$ cat src/rtl/nibble_serial_addsub_ctrl_pkg.sv
// Shared constants and FSM state encoding for the nibble-serial add/subtract controller.
package nibble_serial_addsub_ctrl_pkg;

  // Width of the single shared arithmetic slice.
  localparam int NIBBLE_W = 4;

  // Controller states; the unused code 2'd3 is decoded as IDLE.
  typedef enum logic [1:0] {
    IDLE = 2'd0,
    RUN  = 2'd1,
    DONE = 2'd2
  } state_t;

  // Index counter width, kept at least one bit even for a single nibble.
  function automatic int idx_width(input int nibbles);
    return $clog2(nibbles > 1 ? nibbles : 2);
  endfunction

endpackage

$ cat src/rtl/nibble_serial_addsub_ctrl_slice.sv
// Combinational 4-bit add/subtract slice: ripple of four full-adder cells on a and b^m.
// Exposes the carry into bit 3 so the controller can form signed overflow.
module addsub_nibble_slice
  import nibble_serial_addsub_ctrl_pkg::*;
(
  input  logic [NIBBLE_W-1:0] a,
  input  logic [NIBBLE_W-1:0] b,
  input  logic                m,
  input  logic                cin,
  output logic [NIBBLE_W-1:0] s,
  output logic                c3,
  output logic                c4
);

  logic [NIBBLE_W-1:0] bx;
  logic [NIBBLE_W:0]   c;

  // Ripple the carry through four full-adder cells, b optionally inverted for subtract.
  always_comb begin
    bx   = b ^ {NIBBLE_W{m}};
    c    = '0;
    s    = '0;
    c[0] = cin;
    for (int i = 0; i < NIBBLE_W; i++) begin
      s[i]   = a[i] ^ bx[i] ^ c[i];
      c[i+1] = (a[i] & bx[i]) | (c[i] & (a[i] ^ bx[i]));
    end
  end

  assign c3 = c[NIBBLE_W-1];
  assign c4 = c[NIBBLE_W];

endmodule

$ cat src/rtl/nibble_serial_addsub_ctrl.sv
// Nibble-serial W-bit add/subtract controller. One shared 4-bit slice is stepped over
// the operands LS nibble first with a registered inter-nibble carry; valid/ready on
// both the operand and result sides, no overlap between operations.
module nibble_serial_addsub_ctrl
  import nibble_serial_addsub_ctrl_pkg::*;
#(
  parameter int NIBBLES = 4
) (
  input  logic                        clk,
  input  logic                        rst_n,
  input  logic                        start_valid,
  output logic                        start_ready,
  input  logic [NIBBLE_W*NIBBLES-1:0] a,
  input  logic [NIBBLE_W*NIBBLES-1:0] b,
  input  logic                        sub,
  output logic                        res_valid,
  input  logic                        res_ready,
  output logic [NIBBLE_W*NIBBLES-1:0] result,
  output logic                        carry_out,
  output logic                        overflow,
  output logic                        busy
);

  localparam int W     = NIBBLE_W * NIBBLES;
  localparam int IDX_W = idx_width(NIBBLES);

  state_t           state;
  state_t           next_state;
  logic [IDX_W-1:0] idx;
  logic             carry_reg;
  logic [W-1:0]     a_reg;
  logic [W-1:0]     b_reg;
  logic             sub_reg;

  logic             load;
  logic             step;
  logic             last_nib;

  logic [NIBBLE_W-1:0] slice_a;
  logic [NIBBLE_W-1:0] slice_b;
  logic [NIBBLE_W-1:0] slice_s;
  logic                slice_c3;
  logic                slice_c4;

  assign last_nib = (idx == IDX_W'(NIBBLES - 1));
  assign slice_a  = a_reg[NIBBLE_W*idx +: NIBBLE_W];
  assign slice_b  = b_reg[NIBBLE_W*idx +: NIBBLE_W];

  addsub_nibble_slice u_slice (
    .a   (slice_a),
    .b   (slice_b),
    .m   (sub_reg),
    .cin (carry_reg),
    .s   (slice_s),
    .c3  (slice_c3),
    .c4  (slice_c4)
  );

  // State register.
  always_ff @(posedge clk or negedge rst_n) begin
    if (!rst_n) begin
      state <= IDLE;
    end else begin
      state <= next_state;
    end
  end

  // Next-state and handshake decode; the unused encoding behaves as IDLE.
  always_comb begin
    next_state  = state;
    start_ready = 1'b0;
    res_valid   = 1'b0;
    busy        = 1'b0;
    load        = 1'b0;
    step        = 1'b0;
    case (state)
      RUN: begin
        busy = 1'b1;
        step = 1'b1;
        if (last_nib) begin
          next_state = DONE;
        end
      end
      DONE: begin
        busy      = 1'b1;
        res_valid = 1'b1;
        if (res_ready) begin
          next_state = IDLE;
        end
      end
      default: begin
        start_ready = 1'b1;
        if (start_valid) begin
          load       = 1'b1;
          next_state = RUN;
        end
      end
    endcase
  end

  // Operand capture, per-nibble accumulation and final flag capture.
  always_ff @(posedge clk or negedge rst_n) begin
    if (!rst_n) begin
      idx       <= '0;
      carry_reg <= 1'b0;
      a_reg     <= '0;
      b_reg     <= '0;
      sub_reg   <= 1'b0;
      result    <= '0;
      carry_out <= 1'b0;
      overflow  <= 1'b0;
    end else if (load) begin
      a_reg     <= a;
      b_reg     <= b;
      sub_reg   <= sub;
      carry_reg <= sub;
      idx       <= '0;
      result    <= '0;
    end else if (step) begin
      result[NIBBLE_W*idx +: NIBBLE_W] <= slice_s;
      carry_reg <= slice_c4;
      if (last_nib) begin
        idx       <= '0;
        carry_out <= slice_c4;
        overflow  <= slice_c3 ^ slice_c4;
      end else begin
        idx <= idx + 1'b1;
      end
    end
  end

endmodule
$ cat config.mk
export PLATFORM = asap7
export DESIGN_NAME = nibble_serial_addsub_ctrl
export DESIGN_NICKNAME = d
export VERILOG_FILES = /design/src/rtl/nibble_serial_addsub_ctrl_pkg.sv /design/src/rtl/nibble_serial_addsub_ctrl_slice.sv /design/src/rtl/nibble_serial_addsub_ctrl.sv
export SDC_FILE = /design/constraint.sdc
export NUM_CORES = 1
export LEC_CHECK = 0
export ABC_AREA = 1
export BUFFER_PORTS_ARGS = -buffer_cell BUFx2_ASAP7_75t_R
export CORE_MARGIN = 1.2
export CORE_UTILIZATION = 60
export CORNER = BC
export CTS_BUF_LIST = BUFx16f_ASAP7_75t_R
export DETAILED_ROUTE_END_ITERATION = 12
export PLACE_DENSITY_LB_ADDON = 0.1
export SYNTH_ARGS = -nofsm -noshare
export SYNTH_HDL_FRONTEND = slang
export SYNTH_SLANG_ARGS = --single-unit
$ cat constraint.sdc
# times in ps, capacitances in fF
create_clock -name clk -period 960 [get_ports clk]
set_clock_uncertainty 15 [all_clocks]
set_input_delay 48 -clock clk [delete_from_list [all_inputs] [get_ports clk]]
set_output_delay 48 -clock clk [all_outputs]
set_load 1 [all_outputs]
Word level (Yosys, flattened, before mapping)
Cells that the tools add are included.

$add $sub $neg: 2. Bitwise gates (word level): 23. Reduce and logical (&&, ||, !) cells: 5. Equal/unequal tests: 5. Shift-type cells: 4. Mux-type cells: 18.

Operator list (number): 4-bit negator with 34-bit output (1); 4-bit by 34-bit variable shift with 16-bit output (first input constant) (1); 4-bit by 34-bit variable part select with 16-bit output (1); 16-bit two-way mux (2); 16-bit by 5-bit variable part select with 4-bit output (2); 16-bit bitwise mux (1); 2-bit two-way mux (6); 1-bit bitwise XOR (9); 1-bit AND (8); 1-bit two-way mux (8); 3-bit AND reduction (2); 2-bit equality test (second input constant) (2); 2-bit inequality test (second input constant) (2); 1-bit OR (4); 2-bit one-hot mux with 2 select lines (1); 4-bit bitwise XOR (1); 3-bit nonzero test (1); 2-bit by 1-bit adder with 2-bit output (second input constant) (1); 2-bit by 1-bit equality test with 1-bit output (second input constant) (1); 2-bit nonzero test (1); 2-bit OR reduction (1); 1-bit inverter (1).

Output and inout port bits: 21. Register bits: 56. Bits of input ports: 37.

Depth between registers and ports, before layout
Gate-level depths: netlist of the first run.

Depth in word-level cells: 14. Mapped depth: 15. Gate-level depth less buffers: 13.

Modules after synthesis
From an unflattened synthesis of the first run, not the netlist that was laid out.

Cells, all modules: 316. Area, all modules: 44.046 µm².

Modules (own cells, without submodules): nibble_serial_addsub_ctrl (area each 42.267 µm², cells an instance 302, times used 1, seq. area each 21.228 µm²); addsub_nibble_slice (area each 1.779 µm², cells an instance 14, times used 1, seq. area each 0.000 µm²).

Least setup slack after synthesis of the first run
No wires, ideal clock.

Kind: register to register. Start point: reg idx[0]. End point: reg result[11]. Arrival time: 323.3 ps. Data required time: 929.5 ps. Stages on the path, launching flop included: 16. Path buffers: 2. Path slack: 606.2 ps. Period minus slack after synthesis: 353.8 ps. Path through: DFFASRHQNx1 > BUFx2 > INVx1 > BUFx2 > NOR2x1 > OAI21x1 > NAND3x1 > NAND2x1 > FAx1 > FAx1 > FAx1 > INVx1 > FAx1 > INVx1 > NOR2x1 > AOI211x1.

Word-level cells in the longest chain between the ends: 14.

Ends and longest elaborated chain: from (decl) (line nibble_serial_addsub_ctrl.sv:29) `logic [IDX_W-1:0] idx;`; from (signal assigned) (line nibble_serial_addsub_ctrl.sv:127) `idx <= idx + 1'b1;`; 16-bit by 5-bit variable part select with 4-bit output (line nibble_serial_addsub_ctrl.sv:47) `assign slice_b = b_reg[NIBBLE_W*idx +: NIBBLE_W];`; 4-bit bitwise XOR (line nibble_serial_addsub_ctrl_slice.sv:20) `bx = b ^ {NIBBLE_W{m}};`; 1-bit bitwise XOR (line nibble_serial_addsub_ctrl_slice.sv:25, nibble_serial_addsub_ctrl_slice.sv:26); 1-bit AND (line nibble_serial_addsub_ctrl_slice.sv:26) `c[i+1] = (a[i] & bx[i]) | (c[i] & (a[i] ^ bx[i]));`; 1-bit OR (line nibble_serial_addsub_ctrl_slice.sv:26); 1-bit AND (line nibble_serial_addsub_ctrl_slice.sv:26); 1-bit OR (line nibble_serial_addsub_ctrl_slice.sv:26); 1-bit AND (line nibble_serial_addsub_ctrl_slice.sv:26); 1-bit OR (line nibble_serial_addsub_ctrl_slice.sv:26); 1-bit bitwise XOR (line nibble_serial_addsub_ctrl_slice.sv:25) `s[i] = a[i] ^ bx[i] ^ c[i];`; 4-bit by 34-bit variable part select with 16-bit output (line nibble_serial_addsub_ctrl.sv:120) `result[NIBBLE_W*idx +: NIBBLE_W] <= slice_s;`; 16-bit bitwise mux (*) (line nibble_serial_addsub_ctrl.sv:120); 16-bit two-way mux (*) (line nibble_serial_addsub_ctrl.sv:119) `end else if (step) begin`; 16-bit two-way mux (*) (line nibble_serial_addsub_ctrl.sv:112) `end else if (load) begin`; to (signal, indexed assignment) (line nibble_serial_addsub_ctrl.sv:120); to (decl) (line nibble_serial_addsub_ctrl.sv:18) `output logic [NIBBLE_W*NIBBLES-1:0] result,`.

Mark *: on every way between the ends. The rest lies on a longest branch, timed or not. The select of a mux whose other input is x is not followed. A chain may end at the register's enable or synchronous reset.

Worst setup path in the final report of the first run
Start point: reg idx[0]. End point: reg result[7].

The elaborated chain is that of the path after synthesis.

==> impl_metrics.csv, run 1 <==
group,metric,value,unit
placement,placedInstanceArea,54.49,um2
cts,cts.clk_slew.worst_paths,13,ps
run_status,outcome,"complete, no violations",
finish,layout.cells.non_filler,504,
timing,finalHoldViolations,0,
power,fraction_of_power_consumed_by_sequential_logic,32.3,%
power,total_power,0.6162,mW
setup_path,worst-path-max-fanout,25,
routing,wl_per_cell,1.593,um
timing,max_freq,1.960,GHz
power,power.density_cell_area,10950,nW/um2
power,clkPwrFrac,13.2,%
logic_synthesis,syn_area_per_cell,0.1432,um2
setup_path,crit_arrival,511,ps
cts,clock_latency,33,ps
logic_synthesis,netlist-cell-type-count,28,
routing,finalWirelength,803,um
global_routing,global_route_wire_length_before_repair,1.381,mm
routing,first_pass_iters,3,
routing,drtAntennaViolNets,0,
placement,place_hpwl,625.2,um
power,pwr-share-comb,54.5,%
finish,final_design_area_no_fill,56.28,um2
logic_synthesis,dominantRegCellSynth,"DFFASRHQNx1_ASAP7_75t_R",
cts,post_cts_repair_timing_setup_buffer_count,0,
logic_synthesis,yosys_warnings,1,
timing,grt_setup_unrepaired,"false",
cts,ctsLongestPathBuffers,2,
cts,root_buffer,"BUFx16f_ASAP7_75t_R",
logic_synthesis,synth.ff_latch_count,56,
setup_path,timing_worst_setup_path_type,"reg2reg",
global_routing,grt_remaining_overflow,0,
finish,post_route_cells_drive_above_1_share,17.05,%
timing,fin_crit_sh,53.14,%
setup_path,endpoint_required_time_on_the_critical_path,960,ps
timing,fin_setup_tns,0,ps
timing,maxSlewViolCount,0,
timing,period_minus_slack,510.1,ps
setup_path,cp-start-kind,"flop",
finish,num-nets-final,480,
floorplanning,fp-row-count,32,
finish,diodes,0,
floorplanning,ioPinCount,58,
power,p_leak,24.69,nW
placement,io_buffer_count,57,
finish,final_core_utilization,73.11,%
placement,dp.cells,496,
floorplanning,placeableCoreArea,76.98,um2
cts,hold_buf_count_cts,0,
logic_synthesis,synth_cells,338,
power,power.share.switching,46.65,%
logic_synthesis,synth_top_cell_area_share,43.87,%
cts,ctsHtreeMaxLevel,2,
floorplanning,dieHeight,11.38,um
finish,syn2layout_area_growth,16.30,%
routing,initial_detailed_routing_violation_count,67,
flow_run,reported_max_cap_violation_count,0,
power,p_int,0.3287,mW
logic_synthesis,post_synth_top_area_cell,"DFFASRHQNx1_ASAP7_75t_R",
cts,cts_tree,"done",
logic_synthesis,ys_async_sr_fraction,100.0,%
setup_path,critPathCaptureType,"flop",
global_routing,first_global_vias,2982,
power,power.switching,0.2875,mW
hold_path,timing.hold.worst.class,"in2reg",
floorplanning,dieWidth,11.38,um
global_routing,grt_start_max_net_pins,57,
floorplanning,design.die.area,129.5,um2
logic_synthesis,syn-cell-area,48.39,um2
placement,gp_routability_congestion,0.5477,
routing,vias,3036,
routing,detail_route.vias_per_cell,6.024,
global_routing,global_route.usage.total,8.160,%
logic_synthesis,synth_sequential_area_ratio,43.87,%
cts,clk_sink_count,56,
timing,timing.slew.headroom,39.49,%
power,vdd.ir_drop.worst,0.002890,V
logic_synthesis,synthTopCellsByArea,"DFFASRHQNx1_ASAP7_75t_R (44%), OAI21x1_ASAP7_75t_R (11%), NAND2x1_ASAP7_75t_R (10%)",
cts,cts_resized,0,
routing,drc_violations_left,0,
timing,tightestPinTransition,193.6,ps
cts,cts_made_buffers,5,
floorplanning,start_util,62.86,%
timing,finalSetupViolations,0,
==> worst paths after layout <==
| path | from | endpoint | slack, ps | cells after the start |
|---|---|---|---|---|
| setup reg to reg | idx[0] | result[7] | 450 | 12 |
| min in group asynchronous | rst_n | b_reg[2] | 31 | 1 |
| setup / recovery | idx[0] | result[7] | 450 | 12 |
| hold / removal | b[9] | b_reg[9] | 13 | 3 |
| max in group asynchronous | rst_n | result[8] | 854 | 1 |
| hold reg to reg | a_reg[15] | a_reg[15] | 24 | 1 |
==> synthesized netlist by cell type (all sizes together), types with 2 or more instances <==
master and count:
AND2 2, AND3 3, AO21 9, AOI21 15, AOI211 12, BUF 19, DFFASRHQN 56, FA 4
INV 54, NAND2 58, NAND3 4, NOR2 43, OAI21 45, OAI22 3, OR4 5
==> through the flow <==
stage / hold WS (ps) / setup WS (ps)
5_1_grt: 12.28 / 428.2
3_5_place_dp: 23.61 / 457.5
6_report: 12.59 / 449.9
2_1_floorplan: 16.10 / 606.2
3_3_place_gp: 23.11 / 465.5
4_1_cts: 13.08 / 454.5
==> critical path: stages (launching register included) <==
cell,delay (ps)
DFFASRHQNx1_ASAP7_75t_R,114
INVx1_ASAP7_75t_R,80
NAND2x1_ASAP7_75t_R,45
OAI22x1_ASAP7_75t_R,16
AO21x1_ASAP7_75t_R,23
FAx1_ASAP7_75t_R,24
FAx1_ASAP7_75t_R,26
FAx1_ASAP7_75t_R,27
INVx1_ASAP7_75t_R,15
FAx1_ASAP7_75t_R,53
INVx1_ASAP7_75t_R,22
NOR2x1_ASAP7_75t_R,14
AOI211x1_ASAP7_75t_R,12
==> kinds of logic (layout without fill, tap and decap cells) <==
logic type	Yosys count	in the layout	synth area share, %
simple gates	116	116	21.96
compound gates	86	86	21.81
buf+inv	73	120	9.913
flops	56	56	43.87
fa+ha+maj	4	4	1.687
xor+xnor	2	2	0.6629
other cells	1	56	0.09039
==> cell type report <==
type | instances | area [um2]
fill | 439 | 20.70
timing repair buffer | 58 | 4.243
inverter | 54 | 2.377
multi-input combinational | 208 | 22.32
tap | 64 | 1.866
sequential | 56 | 21.23
tie | 56 | 2.449
clock buffer | 5 | 1.604
clock inverter | 3 | 0.1895
==> layout by cell type (no fill, tap or decap), drive strengths merged, types with 2 or more instances in the layout <==
cell,n
NOR2,43
OR4,5
AOI211,12
AND3,3
FA,4
AND2,2
DFFASRHQN,56
OAI21,45
INV,57
AO21,9
TIEHI,56
AOI21,15
NAND2,58
NAND3,4
OAI22,3
BUF,63
==> power by group through the flow <==
stage	combinational (mW)	clock, mW	sequential [mW]
2_1_floorplan	0.319	0	0.179
4_1_cts	0.336	0.0819	0.199
3_5_place_dp	0.335	0	0.201
5_1_grt	0.354	0.0843	0.203
3_3_place_gp	0.330	0	0.201
6_report	0.336	0.0811	0.199
==> layer usage <==
metal	part of all wire, %	wire, um	vias up	track usage (%)
M1	-	-	1196	-
M2	38	305	1658	19.07
M3	49	395	150	15.98
M4	9.5	76	32	2.921
M5	3.2	26	0	2.005
M6	0	0	0	0
M7	0	0	-	0
No activity file was read; power rests on OpenSTA's default activity.
==> run 2, diff against run 1 <==
- CORE_UTILIZATION: 60 -> 58
- clock period: 960 -> 490 ps (I/O delays scaled with it)
==> run 2 against run 1 <==
Net effect:
- the run now ends with negative hold slack unresolved
- register-to-register slack worse by 380 ps
- sequential share of layout area down 2.0 points
- via count up 3.9%
- design area up 5.6%
- sequential power up 86%
- largest cell class unchanged
- largest power group unchanged
==> impl_metrics.csv, run 2 (same netlist as run 1, synthesis figures left out) <==
group,metric,value,unit
cts,cts_made_buffers,5,
setup_path,critPathCaptureType,"flop",
setup_path,crit_arrival,421,ps
timing,max_freq,2.386,GHz
run_status,outcome,"complete, but fails checks",
routing,initial_detailed_routing_violation_count,80,
timing,layout_setup_ws,70.91,ps
timing,finalSetupViolations,0,
finish,num-nets-final,516,
global_routing,global_route.usage.total,8.126,%
floorplanning,fp-row-count,33,
power,pwr-share-comb,55.8,%
finish,layout_common_cells,"BUFx2_ASAP7_75t_R (90), NAND2x1_ASAP7_75t_R (57), DFFASRHQNx1_ASAP7_75t_R (56), TIEHIx1_ASAP7_75t_R (56), INVx1_ASAP7_75t_R (53)",
timing,grt_setup_unrepaired,"false",
power,power.share.switching,46.86,%
floorplanning,placeableCoreArea,80.83,um2
run_status,violated_checks,"negative hold slack",
routing,m4RoutedLength,71,um
global_routing,grt_start_max_net_pins,57,
placement,place_hpwl,626,um
floorplanning,start_util,59.87,%
timing,timing.slew.headroom,34.91,%
finish,post_route_cells_drive_above_1_share,23.32,%
routing,wl_per_cell,1.550,um
cts,cts.clk_slew.worst_paths,13,ps
timing,fin_setup_tns,0,ps
routing,m3WireLength,425,um
cts,clock_latency,34,ps
floorplanning,dieWidth,11.53,um
setup_path,worst-path-max-fanout,12,
power,vdd.ir_drop.worst,0.005143,V
timing,hold-worst-slack,-0.1240,ps
power,clkPwrFrac,14.0,%
setup_path,endpoint_required_time_on_the_critical_path,492,ps
routing,drc_violations_left,0,
cts,cts_resized,0,
hold_path,timing.hold.worst_path_depth,4,
setup_path,timing_worst_setup_path_type,"reg2reg",
timing,maxSlewViolCount,0,
cts,root_buffer,"BUFx16f_ASAP7_75t_R",
finish,diodes,0,
floorplanning,ioPinCount,58,
global_routing,grt_remaining_overflow,0,
timing,tightestPinTransition,208.3,ps
routing,detail_route.wirelength.m2,313,um
routing,vias,3154,
cts,cts_tree,"done",
cts,post_cts_repair_timing_setup_buffer_count,0,
floorplanning,design.die.area,133.0,um2
cts,clk_sink_count,56,
power,power.switching,0.5747,mW
routing,first_pass_iters,3,
placement,io_buffer_count,57,
power,power.density_cell_area,20640,nW/um2
setup_path,worst_r2r_path_depth,12,
floorplanning,dieHeight,11.53,um
timing,fin_crit_sh,85.53,%
routing,detail_route.vias_per_cell,5.819,
cts,hold_buf_count_cts,33,
placement,pre_cts_setup_slack,73.31,ps
cts,ctsHtreeMaxLevel,2,
routing,finalWirelength,840,um
cts,ctsLongestPathBuffers,2,
global_routing,global_route_wire_length_before_repair,1.444,mm
placement,gp_routability_congestion,0.5343,
finish,leading_cell_type_in_the_layout_fill_and_taps_excluded,"BUFx2_ASAP7_75t_R",
routing,drtAntennaViolNets,0,
flow_run,reported_max_cap_violation_count,0,
power,p_leak,26.57,nW
timing,finalHoldViolations,1,
setup_path,cp-start-kind,"flop",
timing,period_minus_slack,419.1,ps
power,fraction_of_power_consumed_by_sequential_logic,30.2,%
global_routing,first_global_vias,3104,
finish,syn2layout_area_growth,22.78,%
hold_path,timing.hold.worst.class,"in2reg",
power,p_int,0.6516,mW
[run 2: path summary, 6_finish.rpt]
path,to,slack (ps),from
min in group asynchronous,result[10],6,rst_n
worst min register to register,a_reg[8],23,a_reg[8]
max in group asynchronous,b_reg[6],408,rst_n
worst max register to register,result[15],71,idx[0]
worst max-delay path,result[15],71,idx[0]
worst min-delay path,b_reg[2],-0.1,b[2]
[run 2: routing by layer]
layer / GRT usage (%) / vias to the layer above / share of wire (%)
M1: - / 1268 / -
M2: 18.73 / 1691 / 37
M3: 16.58 / 158 / 51
M4: 2.321 / 37 / 8.5
M5: 2.057 / 0 / 3.5
M6: 0 / 0 / 0
M7: 0 / - / 0
[run 2: per-stage QoR]
stage	area [um2]	total power, mW	hold slack (ps)	instances	util, %
floorplan	50.80	0.9754	-7.404	393	-
global placement	54.86	1.043	23.05	501	67.88
detailed placement	54.86	1.054	23.41	501	67.88
CTS	59.41	1.229	0.7515	542	73.50
global route	59.41	1.274	0.1655	542	73.50
finish	59.41	1.226	-0.1240	542	73.50
[run 2: worst max-delay path, cell delays in order, from the launching register on]
cell                     delay (ps)
DFFASRHQNx1_ASAP7_75t_R          64
INVx1_ASAP7_75t_R                52
NAND2x1_ASAP7_75t_R              40
OAI22x1_ASAP7_75t_R              15
AO21x1_ASAP7_75t_R               22
FAx1_ASAP7_75t_R                 24
FAx1_ASAP7_75t_R                 26
FAx1_ASAP7_75t_R                 27
INVx1_ASAP7_75t_R                15
FAx1_ASAP7_75t_R                 51
INVx1_ASAP7_75t_R                23
NOR2x1_ASAP7_75t_R               14
AOI211x1_ASAP7_75t_R             13
[run 2: power groups by stage]
stage | clock network (mW) | registers [mW] | logic [mW]
after floorplan | 0 | 0.351 | 0.624
after global placement | 0 | 0.373 | 0.670
after detailed placement | 0 | 0.374 | 0.679
after CTS | 0.172 | 0.371 | 0.686
after global routing | 0.177 | 0.376 | 0.722
final | 0.172 | 0.370 | 0.685
[run 2: layout make-up]
type / count / area, um2
flip-flops and latches: 56 / 21.23
tie cells: 56 / 2.449
clock buffers: 5 / 1.604
repair buffers: 94 / 6.969
inverters: 54 / 2.377
multi-input cells: 208 / 22.32
well taps: 66 / 1.925
fillers: 436 / 21.42
clock inverters: 3 / 0.5395
==> run 3, diff against run 2 <==
- BUFFER_PORTS_ARGS: -buffer_cell BUFx2_ASAP7_75t_R -> default
- CORE_UTILIZATION: 58 -> 60
- DONT_BUFFER_PORTS: default -> 1
==> run 3 against run 2 <==
Net effect:
- the flow now finishes without violations
- critical path depth is the same
- non-clock buffer count fell by 20
- first-iteration DRC count rose by 45%
- design area is 3.2% lower
- sequential power about the same
- global-route usage up 0.52 points
- register-to-register slack worse by 12 ps
- critical path type unchanged
- largest power group unchanged
- highest routed layer unchanged
==> impl_metrics.csv, run 3 (same netlist as run 1, synthesis figures left out) <==
group,metric,value,unit
cts,post_cts_repair_timing_setup_buffer_count,0,
routing,top_signal_layer_used,"M5",
setup_path,crit_arrival,433,ps
routing,finalWirelength,870,um
routing,m3WireLength,430,um
floorplanning,ioPinCount,58,
setup_path,cp-start-kind,"flop",
routing,m4RoutedLength,67,um
routing,detail_route.vias_per_cell,6.138,
setup_path,worst_r2r_path_depth,12,
floorplanning,dieWidth,11.38,um
routing,detail_route.wirelength.m2,331,um
cts,clock_latency,33,ps
setup_path,critical-path-slowest-cell,"DFFASRHQNx1_ASAP7_75t_R",
global_routing,first_global_vias,3022,
finish,register_area,21.23,um2
run_status,outcome,"complete, no violations",
timing,tightestPinTransition,189.2,ps
flow_run,reported_max_cap_violation_count,0,
timing,max_freq,2.320,GHz
power,total_power,1.202,mW
setup_path,crit_top_cell,"FAx1_ASAP7_75t_R",
cts,cts_made_buffers,5,
cts,clk_sink_count,56,
finish,leading_cell_type_in_the_layout_fill_and_taps_excluded,"BUFx2_ASAP7_75t_R",
power,vdd.ir_drop.worst,0.006023,V
cts,cts_tree,"done",
placement,io_buffer_count,0,
global_routing,global_route_wire_length_before_repair,1.440,mm
routing,initial_detailed_routing_violation_count,116,
routing,vias,3192,
floorplanning,placeableCoreArea,76.98,um2
global_routing,grt_start_max_net_pins,57,
timing,fin_setup_tns,0,ps
floorplanning,design.die.area,129.5,um2
cts,root_buffer,"BUFx16f_ASAP7_75t_R",
routing,drtAntennaViolNets,0,
setup_path,critPathCaptureType,"flop",
finish,num-nets-final,496,
finish,multi_input_comb_area,22.32,um2
setup_path,ordered_list_of_cells_on_the_worst_path,"INVx1 > NAND2x1 > OAI22x1 > AO21x1 > FAx1 > FAx1 > FAx1 > INVx1 > FAx1 > INVx1 > NOR2x1 > AOI211x1",
power,power.density_cell_area,20900,nW/um2
global_routing,global_route.usage.total,8.651,%
routing,drc_violations_left,0,
power,p_leak,26.93,nW
timing,maxSlewViolCount,0,
hold_path,timing.hold.worst_path_depth,4,
hold_path,hold_path_startpoint,"a[6]",
cts,ctsLongestPathBuffers,2,
timing,timing.slew.headroom,40.88,%
timing,finalHoldViolations,0,
setup_path,crit-reg2reg-launch,"idx[0]",
setup_path,worstReg2RegEnd,"result[11]",
hold_path,timing.hold.worst.class,"in2reg",
setup_path,worst-path-max-fanout,12,
finish,final.fill_count,403,
finish,layout_common_cells,"BUFx2_ASAP7_75t_R (70), NAND2x1_ASAP7_75t_R (57), DFFASRHQNx1_ASAP7_75t_R (56), TIEHIx1_ASAP7_75t_R (56), INVx1_ASAP7_75t_R (53)",
routing,first_pass_iters,2,
timing,fin_crit_sh,87.96,%
placement,place_hpwl,615.6,um
routing,wl_per_cell,1.673,um
timing,grt_setup_unrepaired,"false",
hold_path,min_delay_worst_endpoint,"a_reg[6]",
setup_path,timing_worst_setup_path_type,"reg2reg",
setup_path,endpoint_required_time_on_the_critical_path,492,ps
setup_path,critPathMaxStageDelay,70,ps
timing,finalSetupViolations,0,
setup_path,timing.reg2reg.setup_slack,59,ps
placement,gp_routability_congestion,0.5420,
floorplanning,dieHeight,11.38,um
finish,syn2layout_area_growth,18.86,%
timing,period_minus_slack,431.0,ps
finish,post_route_cells_drive_above_1_share,19.96,%
global_routing,grt_remaining_overflow,0,
timing,hold-worst-slack,0.1916,ps
floorplanning,start_util,62.86,%
finish,diodes,0,
cts,cts.clk_slew.worst_paths,12,ps
cts,ctsHtreeMaxLevel,2,
floorplanning,fp-row-count,32,
==> run 3: metrics by stage <==
stage,util (%),instances,area [um2],worst slack [ps]
floorplan,-,393,50.80,136.2
global placement,65.72,442,50.59,71.25
detailed placement,65.72,442,50.59,62.69
CTS,74.72,520,57.52,60.56
global route,74.72,520,57.52,41.29
finish,74.72,520,57.52,58.99
==> run 3: worst max-delay path, delay by kind of cell, from the launching register on <==
family / cells / cell delay [ps]
AO/OA/AOI/OAI: 3 / 49
adder cells (fa/ha/maj): 4 / 129
AND/OR/NAND/NOR: 2 / 54
buffers and inverters: 3 / 95
flip-flops: 1 / 70
==> run 3: metal layers <==
metal / GRT usage [%] / vias up
M6: 0 / 0
M1: - / 1228
M2: 20.17 / 1791
M3: 17.20 / 139
M4: 2.476 / 34
M7: 0 / -
M5: 2.498 / 0
==> run 3: repair_timing <==
action,in CTS,in global routing
gates resized for setup,0,0
endpoints found under the hold margin,92,0
hold buffers,70,0
setup endpoints to repair,0,0
==> run 3: final cells by class <==
cell class / count / share of cell area (%)
flip-flops and latches: 56 / 36.91
clock buffers: 5 / 2.788
multi-input cells: 208 / 38.81
clock inverters: 3 / 0.3802
tie cells: 56 / 4.259
well taps: 64 / 3.245
repair buffers: 74 / 9.480
inverters: 54 / 4.132
==> run 3: report_power, final <==
| group | internal [mW] | total (mW) | switching [mW] |
|---|---|---|---|
| registers | 0.288 | 0.372 | 0.0845 |
| logic | 0.249 | 0.666 | 0.417 |
| clock network | 0.0960 | 0.164 | 0.0675 |
| total | 0.633 | 1.20 | 0.569 |
==> run 3: how the worst max path moves through the flow <==
stage          slack (ps)  cells past startpoint   start    endpoint
6_report               59                     12  idx[0]  result[11]
5_1_grt                41                     12  idx[0]  result[15]
4_1_cts                61                     12  idx[0]  result[15]
3_5_place_dp           63                     12  idx[0]  result[15]
3_3_place_gp           71                     12  idx[0]  result[15]
2_1_floorplan         136                     15  idx[0]   result[7]
